**src/rtl/product_multiplier.sv**
```systemverilog
// Full-width integer multiplier, L = INREG_EN+PIPEREG_EN_1..3+OUTREG_EN cycles.
// No handshake or backpressure: ce stalls every stage together, rst flushes all.

module product_multiplier_stage #(
   parameter int W  = 1,
   parameter bit EN = 1'b1
) (
   input  logic         clk,
   input  logic         rst,
   input  logic         ce,
   input  logic [W-1:0] d,
   output logic [W-1:0] q
);
   generate
      if (EN) begin : g_reg
         logic [W-1:0] data_q;
         logic [W-1:0] data_d;

         always_comb begin
            data_d = data_q;
            if (ce) data_d = d;
         end

         always_ff @(posedge clk or posedge rst) begin
            if (rst) data_q <= '0;
            else     data_q <= data_d;
         end

         assign q = data_q;
      end else begin : g_wire
         // A disabled stage is a plain wire; control inputs are intentionally ignored.
         logic unused_ctrl;
         assign unused_ctrl = clk ^ rst ^ ce;
         assign q = d;
      end
   endgenerate
endmodule

module product_multiplier #(
   parameter int ASIZE        = 16,
   parameter int BSIZE        = 16,
   parameter int A_SIGNED     = 1,
   parameter int B_SIGNED     = 1,
   parameter int INREG_EN     = 0,
   parameter int PIPEREG_EN_1 = 1,
   parameter int PIPEREG_EN_2 = 1,
   parameter int PIPEREG_EN_3 = 1,
   parameter int OUTREG_EN    = 0,
   localparam int PSIZE       = ASIZE + BSIZE
) (
   input  logic             clk,
   input  logic             rst,
   input  logic             ce,
   input  logic [ASIZE-1:0] a,
   input  logic [BSIZE-1:0] b,
   output logic [PSIZE-1:0] p
);
   logic [ASIZE-1:0]   a_in;
   logic [BSIZE-1:0]   b_in;
   logic [PSIZE-1:0]   a_ext;
   logic [PSIZE-1:0]   b_ext;
   logic [2*PSIZE-1:0] ops_s1;
   logic [PSIZE-1:0]   prod_raw;
   logic [PSIZE-1:0]   prod_s2;
   logic [PSIZE-1:0]   prod_s3;

   product_multiplier_stage #(.W(ASIZE + BSIZE), .EN(INREG_EN != 0)) u_inreg (
      .clk (clk),
      .rst (rst),
      .ce  (ce),
      .d   ({a, b}),
      .q   ({a_in, b_in})
   );

   // Extending both operands to PSIZE makes a plain unsigned multiply exact in its low PSIZE bits.
   assign a_ext = (A_SIGNED != 0) ? {{BSIZE{a_in[ASIZE-1]}}, a_in} : {{BSIZE{1'b0}}, a_in};
   assign b_ext = (B_SIGNED != 0) ? {{ASIZE{b_in[BSIZE-1]}}, b_in} : {{ASIZE{1'b0}}, b_in};

   product_multiplier_stage #(.W(2 * PSIZE), .EN(PIPEREG_EN_1 != 0)) u_stage1 (
      .clk (clk),
      .rst (rst),
      .ce  (ce),
      .d   ({a_ext, b_ext}),
      .q   (ops_s1)
   );

   assign prod_raw = ops_s1[2*PSIZE-1:PSIZE] * ops_s1[PSIZE-1:0];

   product_multiplier_stage #(.W(PSIZE), .EN(PIPEREG_EN_2 != 0)) u_stage2 (
      .clk (clk),
      .rst (rst),
      .ce  (ce),
      .d   (prod_raw),
      .q   (prod_s2)
   );

   product_multiplier_stage #(.W(PSIZE), .EN(PIPEREG_EN_3 != 0)) u_stage3 (
      .clk (clk),
      .rst (rst),
      .ce  (ce),
      .d   (prod_s2),
      .q   (prod_s3)
   );

   product_multiplier_stage #(.W(PSIZE), .EN(OUTREG_EN != 0)) u_outreg (
      .clk (clk),
      .rst (rst),
      .ce  (ce),
      .d   (prod_s3),
      .q   (p)
   );
endmodule

```
**config.mk**
```make
export PLATFORM = ihp-sg13g2
export DESIGN_NAME = product_multiplier
export DESIGN_NICKNAME = d
export VERILOG_FILES = /design/src/rtl/product_multiplier.sv
export SDC_FILE = /design/constraint.sdc
export NUM_CORES = 1
export LEC_CHECK = 0
export ABC_AREA = 1
export BUFFER_PORTS_ARGS = -buffer_cell sg13g2_buf_2
export CELL_PAD_IN_SITES_DETAIL_PLACEMENT = 0
export CELL_PAD_IN_SITES_GLOBAL_PLACEMENT = 1
export CORE_MARGIN = 20
export CORE_UTILIZATION = 54
export CTS_CLUSTER_SIZE = 6
export DETAILED_ROUTE_END_ITERATION = 10
export GPL_TIMING_DRIVEN = 0
export PLACE_DENSITY_LB_ADDON = 0.1
export SLEW_MARGIN = 20
export SYNTH_ARGS = -nofsm -noshare
export SYNTH_HDL_FRONTEND = slang
export SYNTH_HIERARCHICAL = 1
export SYNTH_SLANG_ARGS = --single-unit
```
**constraint.sdc**
```tcl
create_clock -name clk -period 5.5 [get_ports clk]
set_input_delay 0.825 -clock clk [delete_from_list [all_inputs] [get_ports clk]]
set_output_delay 0.825 -clock clk [all_outputs]
set_load 0.02 [all_outputs]
```
==> results of run 1 <==
cell families after synthesis:
family                 synth area share (%)
buffers and inverters                  13.2
AND/OR/NAND/NOR                        37.3
XOR/XNOR                               27.0
flip-flops                             13.9
AO/OA/AOI/OAI                          8.63
layer usage:
metal / global-route usage (%) / vias up / routed length [µm]
Metal1: - / 12900 / -
Metal2: 25.7 / 10200 / 46500
Metal3: 21.0 / 348 / 46500
Metal4: 0.307 / 22 / 3150
Metal5: 0.348 / - / 891
layout make-up:
cell class                 count  area, µm²  share of cell area (%)
sequential                   128       6270                    12.9
multi-input combinational   3308      32900                    67.6
inverter                     397       2240                    4.59
buffer                       232       3720                    7.64
timing repair buffer         178       1350                    2.78
clock buffer                  49       2220                    4.56
through the flow:
stage / setup WS [ns] / hold slack [ns] / utilization, %
finish: 0.606 / 0.278 / 59.6
detailed placement: 0.650 / 0.275 / 56.8
floorplan: 1.84 / 0.262 / -
CTS: 0.691 / 0.281 / 59.6
global placement: 1.36 / 0.272 / 55.6
global route: 0.207 / 0.288 / 59.6
critical path: cells and delay by family (launching register included):
family / cells / cell delay [ns]
AO/OA/AOI/OAI: 1 / 0.10
XOR/XNOR: 13 / 2.02
buffers and inverters: 6 / 1.12
flip-flops: 1 / 0.22
AND/OR/NAND/NOR: 19 / 1.31
final timing paths:
| kind | from | endpoint | cells past startpoint |
|---|---|---|---|
| max in group asynchronous | rst | u_stage1/q[13] | 6 |
| worst min-delay path | u_stage3/q[12] | u_stage3/q[12] | 2 |
| min in group asynchronous | rst | u_stage3/q[19] | 3 |
| worst max register to register | u_stage1/q[4] | u_stage2/q[31] | 39 |
| worst min register to register | u_stage3/q[12] | u_stage3/q[12] | 2 |
| worst max-delay path | u_stage1/q[4] | u_stage2/q[31] | 39 |
cell usage after synthesis, drive strengths merged (67+ instances only):
library cell / count / share of area (%)
a21oi: 256 / 5.3
and2: 67 / 1.3
buf: 232 / 8.2
dfrbpq: 128 / 14
inv: 397 / 5.0
nand2: 1332 / 23
nand2b: 136 / 2.8
nand3: 166 / 3.3
nor2: 261 / 4.2
nor2b: 93 / 1.9
xnor2: 433 / 14
xor2: 406 / 13
registers in the layout, summed over array words and instances, names as in the netlist:
register / cells
u_stage3/q: 32
u_stage2/q: 32
u_stage1/q: 64
==> metrics.csv, run 1 <==
stage;metric;value;unit
timing;layout_min_cycle_time;4.89;ns
clocking;cts_setup_buffers;0;
timing;final.setup.tns;0;ns
routing;via_per_inst;5.47;
global_routing;antenna_found_initial;0;
routing;drtIter0Drc;1017;
cells_and_area;drive_above_1_share;11.5;%
die;start_util;55.2;%
synthesis;yosysSeqAreaShare;13.9;%
routing;drtAntennaViolNets;0;
placed_design;placedInstanceArea;0.0465;mm²
synthesis;yosysWarnings;8;
clocking;htreeDepth;5;
routing;wirelength;97000;µm
global_routing;grt_pass1_vias;23300;
global_routing;grt_pass1_wl;148000;µm
synthesis;syn_area_per_cell;11.1;µm²
global_routing;grtUsageTotal;11.8;%
synthesis;syn-cell-area;0.0451;mm²
cells_and_area;layout_common_cells;1106 x nand2_1, 433 x xnor2_1, 406 x xor2_1, 387 x inv_1, 255 x nor2_1;
routing;vias;23500;
worst_setup_path;endpoint_kind;flip-flop;
clocking;clkTransAtPathRegs;0.02;ns
global_routing;grt_overflow;0;
worst_setup_path;cp_common_cell;nand2_2;
die;rows;75;
timing;drv_fanout;1;
status;violations;max-fanout violations;
die;core-area;0.0818;mm²
cells_and_area;layout_commonest_cell;nand2_1;
die;fp.dieW;329;µm
clocking;cts_tree;done;
worst_setup_path;crit_arrival;5.09;ns
clocking;cts.path.max_buffers;3;
cells_and_area;nets;4329;
die;ios;67;
worst_setup_path;max_stage_delay;0.26;ns
timing;clock.fmax;204;MHz
run;cap_violations;0;
worst_setup_path;crit_required;5.69;ns
placed_design;dp.cells;4243;
placed_design;io_buffer_count;34;
worst_setup_path;cp_slowest_cell;buf_1;
timing;hold_viol;0;
cells_and_area;antenna_cells;0;
clocking;worstSkewPairLatency;0.31;ns
synthesis;netlist_instances;4065;
cells_and_area;fillers;4835;
clocking;cts_made_buffers;49;
routing;drc;0;
placed_design;hpwl;84600;µm
die;taps;0;
routing;first_pass_iters;5;
worst_setup_path;critPathMaxFanout;8;
die;die_y;329;µm
worst_setup_path;cp-start-kind;flip-flop;
clocking;clock_sinks;128;
worst_setup_path;r2r_slack;0.61;ns
synthesis;syn_nets;4100;
timing;skew;0.0191;ns
clocking;root_buffer;buf_16;
routing;wl_per_cell;22.6;µm
hold_path;min-delay-path-class;flip-flop to flip-flop;
global_routing;grt_max_degree;17;
cells_and_area;final_cells;4292;
timing;slew_headroom;83.6;%
die;dieArea;0.108;mm²
synthesis;synthDistinctLibCells;32;
clocking;cts.repair.resized;0;
synthesis;synth-seq-cells;128;
clocking;ctsHoldBuffers;0;
timing;worst_pin_slew;0.412;ns
placed_design;gp_congestion;0.494;
synthesis;synth_top_flop_cell;dfrbpq_1;
status;outcome;complete, but fails checks;
cells_and_area;final_cell_area;0.0487;mm²
cells_and_area;syn2layout_area_growth;7.92;%
timing;min_period_over_period;89.0;%
timing;rsz0062_at_grt;no;
timing;setup_viol;0;
worst_setup_path;path_class;flip-flop to flip-flop;
timing;drv_slew;0;
Power of run 1 is left out: the tool's default activity adds up to more than one toggle a clock period on the data nets, which glitch-free logic cannot reach.
==> inputs of run 2 (changes only) <==
--- a/config.mk
+++ b/config.mk
@@ -14,9 +14,8 @@
 export CTS_CLUSTER_SIZE = 6
 export DETAILED_ROUTE_END_ITERATION = 10
 export GPL_TIMING_DRIVEN = 0
-export PLACE_DENSITY_LB_ADDON = 0.1
+export PLACE_DENSITY = 0.91
 export SLEW_MARGIN = 20
 export SYNTH_ARGS = -nofsm -noshare
 export SYNTH_HDL_FRONTEND = slang
-export SYNTH_HIERARCHICAL = 1
 export SYNTH_SLANG_ARGS = --single-unit
==> run 2 against run 1 <==
Net effect:
- the flow still finishes with violations (max-fanout violations)
- register-to-register slack gained 0.64 ns
- final cell count decreased by 42%
- worst hold slack improved by 0.018 ns
- clock skew is 0.0093 ns lower
- first-iteration DRC count shrank 23%
- clock-buffer cell count fell by 32
- final area shrank 39%
- global-route usage shrank 0.66 points
- via count is 38% lower
- synthesized area fell by 39%
- non-clock buffer count decreased by 163
==> metrics.csv, run 2 <==
stage;metric;value;unit
status;outcome;complete, but fails checks;
status;violations;max-fanout violations;
worst_setup_path;endpoint_kind;flip-flop;
routing;first_pass_iters;5;
cells_and_area;drive_above_1_share;10.8;%
synthesis;syn-cell-area;0.0277;mm²
routing;via_per_inst;5.80;
placed_design;hpwl;50900;µm
routing;drtIter0Drc;786;
timing;drv_slew;0;
synthesis;ys_top_cells_by_count;428 x nand2_1, 281 x xnor2_1, 214 x inv_1;
die;dieArea;0.0711;mm²
synthesis;synth-seq-cells;96;
synthesis;yosys.area.top_type;dfrbpq_1;
worst_setup_path;cp_slowest_cell;buf_1;
clocking;clkTransAtPathRegs;0.03;ns
clocking;cts_tree;done;
global_routing;grt_overflow;0;
synthesis;synthDominantCellAreaShare;17.0;%
clocking;cts.repair.resized;0;
global_routing;grt_pass1_wl;94200;µm
routing;wirelength;60100;µm
timing;skew;0.00981;ns
worst_setup_path;cp-start-kind;flip-flop;
worst_setup_path;crit_arrival;4.43;ns
timing;slew_headroom;84.4;%
placed_design;gp_congestion;0.503;
cells_and_area;syn2layout_area_growth;6.97;%
cells_and_area;nets;2541;
worst_setup_path;worst-path-buf-inv;4;
clocking;worstSkewPairLatency;0.30;ns
clocking;root_buffer;buf_8;
synthesis;yosysSeqAreaShare;17.0;%
worst_setup_path;crit_family;XOR/XNOR gates;
cells_and_area;fin_util;58.9;%
routing;drtAntennaViolNets;0;
clocking;cts_setup_buffers;0;
die;start_util;55.0;%
placed_design;io_buffer_count;65;
synthesis;synth_top_flop_cell;dfrbpq_1;
clocking;cts_made_buffers;17;
synthesis;synthDistinctLibCells;32;
die;rows;59;
clocking;clock_sinks;96;
routing;drc;0;
clocking;ctsHoldBuffers;0;
global_routing;grt_max_degree;17;
hold_path;min-delay-path-class;flip-flop to flip-flop;
synthesis;netlist_instances;2340;
timing;min_period_over_period;77.4;%
timing;layout_min_cycle_time;4.26;ns
run;cap_violations;0;
global_routing;grt_pass1_vias;14200;
synthesis;syn_nets;2375;
global_routing;grtUsageTotal;11.1;%
synthesis;yosysMostFrequentCell;nand2_1;
worst_setup_path;critPathMaxFanout;8;
timing;setup_viol;0;
timing;hold_viol;0;
clocking;cts.path.max_buffers;2;
synthesis;syn_area_per_cell;11.9;µm²
timing;rsz0062_at_grt;no;
worst_setup_path;cp_common_cell;nand2_2;
die;die_y;267;µm
worst_setup_path;r2r_slack;1.24;ns
timing;clock.fmax;235;MHz
synthesis;synth.area.top_cells;dfrbpq_1 17%, xnor2_1 15%, nand2_1 11%, xor2_1 11%, a21oi_1 5.5%;
cells_and_area;layout_common_cells;428 x nand2_1, 281 x xnor2_1, 214 x inv_1, 212 x xor2_1, 190 x nor2_1;
cells_and_area;layout_commonest_cell;nand2_1;
die;fp.dieW;267;µm
die;taps;0;
routing;vias;14500;
timing;drv_fanout;1;
die;core-area;0.0504;mm²
synthesis;yosysWarnings;1;
worst_setup_path;max_stage_delay;0.24;ns
global_routing;antenna_found_initial;0;
timing;worst_pin_slew;0.392;ns
worst_setup_path;path_class;flip-flop to flip-flop;
timing;final.setup.tns;0;ns
clocking;htreeDepth;4;
worst_setup_path;crit_required;5.68;ns
cells_and_area;antenna_cells;0;
routing;wl_per_cell;24.0;µm
die;ios;67;
-- run 2: cell types whose count changed after synthesis, sizes merged, moves of 46 or more --
cell | previous run | this run
nand2b | 136 | 69
nand2 | 1332 | 504
nand3 | 166 | 120
a21oi | 256 | 172
inv | 397 | 227
buf | 232 | 100
xnor2 | 433 | 281
nor2 | 261 | 203
xor2 | 406 | 212
-- run 2: metal layers --
layer	vias up	track usage, %	routed length, µm
Metal5	-	0	52
Metal4	6	0.692	3270
Metal3	384	16.3	24200
Metal2	6437	28.8	32600
Metal1	7696	-	-
-- run 2: worst reg2reg max path: cells and delay by family (launching register included) --
family,cells,stage delay [ns]
buf+inv,4,0.70
flops,1,0.22
simple gates,18,1.21
xor+xnor,12,2.03
-- run 2: final timing paths --
| kind | start | to | cells past startpoint |
|---|---|---|---|
| max in group asynchronous | rst | u_stage2.q[30] | 5 |
| hold reg to reg | u_stage2.q[20] | u_stage2.q[20] | 2 |
| min in group asynchronous | rst | u_stage1.q[32] | 3 |
| setup / recovery | u_stage1.q[4] | u_stage2.q[31] | 34 |
| hold / removal | u_stage2.q[20] | u_stage2.q[20] | 2 |
| setup reg to reg | u_stage1.q[4] | u_stage2.q[31] | 34 |
-- run 2: cell type report --
class / instances / area (µm²)
buffer: 100 / 1880
inverter: 227 / 1280
sequential: 96 / 4700
clock buffer: 17 / 749
fill: 2889 / 20700
timing repair buffer: 147 / 1180
multi-input combinational: 1917 / 19900
-- run 2: stage by stage --
step,setup WS (ns),instances,hold slack (ns),cell area (µm²)
after global routing,0.807,2504,0.300,29700
after detailed placement,1.30,2487,0.287,28900
after CTS,1.27,2504,0.297,29700
after global placement,1.91,2405,0.283,28300
after floorplan,2.38,2340,0.271,27700
final,1.24,2504,0.296,29700
-- run 2: cell families (layout without fill, tap and decap cells) --
group	count (synthesis)	in the layout	synth area share, %
simple gates	1050	1050	31.1
mux	44	44	2.88
flops	96	96	17.0
buf+inv	327	491	11.4
xor+xnor	493	493	25.8
compound gates	330	330	11.9
Power of run 2 is left out for the same reason.
==> inputs of run 3 (changes only) <==
--- a/config.mk
+++ b/config.mk
@@ -10,11 +10,11 @@
 export CELL_PAD_IN_SITES_DETAIL_PLACEMENT = 0
 export CELL_PAD_IN_SITES_GLOBAL_PLACEMENT = 1
 export CORE_MARGIN = 20
-export CORE_UTILIZATION = 54
+export CORE_UTILIZATION = 50
 export CTS_CLUSTER_SIZE = 6
 export DETAILED_ROUTE_END_ITERATION = 10
 export GPL_TIMING_DRIVEN = 0
-export PLACE_DENSITY = 0.91
+export PLACE_DENSITY = 0.85
 export SLEW_MARGIN = 20
 export SYNTH_ARGS = -nofsm -noshare
 export SYNTH_HDL_FRONTEND = slang
==> constraint.sdc (replaced) <==
create_clock -name clk -period 4.3 [get_ports clk]
set_input_delay 0.645 -clock clk [delete_from_list [all_inputs] [get_ports clk]]
set_output_delay 0.645 -clock clk [all_outputs]
set_load 0.02 [all_outputs]
==> run 3 against run 2 <==
Net effect:
- largest cell class unchanged
- sequential share of layout area shrank 0.091 points
- core utilization shrank 3.8 points
- the run still ends with max-fanout violations unresolved
- final cell count grew 0.56%
==> metrics.csv, run 3 (synthesis results as in run 2) <==
stage;metric;value;unit
die;rows;61;
global_routing;grtUsageTotal;10.4;%
placed_design;dp_slack;0.0591;ns
timing;min_period_over_period;92.8;%
cells_and_area;syn2layout_area_growth;7.59;%
clocking;root_buffer;buf_8;
hold_path;min-delay-path-class;flip-flop to flip-flop;
routing;first_pass_iters;5;
routing;dr_wl_metal3;24700;µm
status;violations;max-fanout violations;
cells_and_area;antenna_cells;0;
timing;skew;0.0130;ns
timing;clock.fmax;251;MHz
cells_and_area;nets;2555;
global_routing;grt_overflow;0;
placed_design;io_buffer_count;65;
cells_and_area;drive_above_1_share;11.6;%
timing;drv_fanout;1;
die;dieArea;0.0759;mm²
clocking;clkTransAtPathRegs;0.03;ns
global_routing;grt_pass1_wl;92800;µm
routing;wirelength;60800;µm
global_routing;grt_pass1_vias;13900;
worst_setup_path;crit_required;4.48;ns
die;die_y;276;µm
timing;worst_pin_slew;0.401;ns
worst_setup_path;crit_family;XOR/XNOR gates;
routing;drtAntennaViolNets;0;
routing;drt-metal2-wl;33100;µm
timing;setup_viol;0;
placed_design;gp_congestion;0.487;
routing;drtIter0Drc;715;
worst_setup_path;crit_arrival;4.17;ns
worst_setup_path;path_class;flip-flop to flip-flop;
routing;drc;0;
global_routing;antenna_found_initial;0;
worst_setup_path;endpoint_kind;flip-flop;
worst_setup_path;worst-path-buf-inv;5;
routing;wl_per_cell;24.1;µm
die;core-area;0.0542;mm²
routing;via_per_inst;5.82;
clocking;cts_made_buffers;17;
die;start_util;51.2;%
global_routing;grt_max_degree;17;
timing;drv_slew;0;
worst_setup_path;cp_slowest_cell;xor2_1;
timing;fin_ws;0.310;ns
run;cap_violations;0;
timing;layout_min_cycle_time;3.99;ns
clocking;clock_sinks;96;
worst_setup_path;cp-start-kind;flip-flop;
cells_and_area;layout_commonest_cell;nand2_1;
die;fp.dieW;276;µm
timing;hold_viol;0;
clocking;cts.path.max_buffers;2;
status;outcome;complete, but fails checks;
placed_design;hpwl;51500;µm
routing;dr_wl_metal4;2970;µm
worst_setup_path;max_stage_delay;0.24;ns
worst_setup_path;cp_common_cell;nand2_2;
worst_setup_path;critPathMaxFanout;8;
cells_and_area;fin_util;55.0;%
cells_and_area;fillers;3271;
clocking;cts_tree;done;
timing;slew_headroom;84.0;%
clocking;htreeDepth;4;
die;taps;0;
cells_and_area;layout_common_cells;428 x nand2_1, 281 x xnor2_1, 214 x inv_1, 212 x xor2_1, 190 x nor2_1;
clocking;ctsHoldBuffers;0;
die;ios;67;
clocking;worstSkewPairLatency;0.30;ns
routing;vias;14600;
## run 3: per-layer routing
layer	global-route usage [%]	vias to the layer above	part of all wire (%)
Metal5	0	-	0.018
Metal3	15.5	387	41
Metal4	0.214	5	4.9
Metal1	-	7738	-
Metal2	27.1	6518	54
## run 3: final cells by class
class                      instances  area [µm²]  share of cell area [%]
timing repair buffer             161        1350                    4.52
inverter                         227        1280                    4.30
sequential                        96        4700                    15.8
buffer                           100        1880                    6.30
multi-input combinational       1917       19900                    66.6
clock buffer                      17         749                    2.51
## run 3: stage by stage
step	instance area, µm²	cells	hold slack [ns]	TNS, ns
after CTS	29700	2505	0.291	0
after floorplan	27700	2340	0.271	0
after detailed placement	28900	2488	0.289	0
after global routing	29800	2518	0.313	-0.0205
final	29800	2518	0.298	0
after global placement	28300	2405	0.285	0
## run 3: worst reg2reg max path, delay by kind of cell, from the launching register on
kind,cells,stage delay (ns)
AND/OR/NAND/NOR,19,1.24
flip-flops,1,0.21
AO/OA/AOI/OAI,1,0.12
XOR/XNOR,11,1.82
buffers and inverters,5,0.49
## run 3: path summary, 6_finish.rpt
kind | start | to | slack [ns] | cells past startpoint
worst max-delay path | u_stage1.q[2] | u_stage2.q[31] | 0.31 | 36
worst min-delay path | u_stage2.q[5] | u_stage2.q[5] | 0.30 | 2
worst max register to register | u_stage1.q[2] | u_stage2.q[31] | 0.31 | 36
worst min register to register | u_stage2.q[5] | u_stage2.q[5] | 0.30 | 2
max in group asynchronous | rst | u_stage2.q[6] | 2.24 | 7
min in group asynchronous | rst | u_stage1.q[1] | 0.84 | 3
## run 3: repair_timing
item                                    in CTS  in global routing
endpoints found under the setup margin       0                  8
setup buffers                                0                 13
resized for setup                            0                 26
Power of run 3 is left out for the same reason.
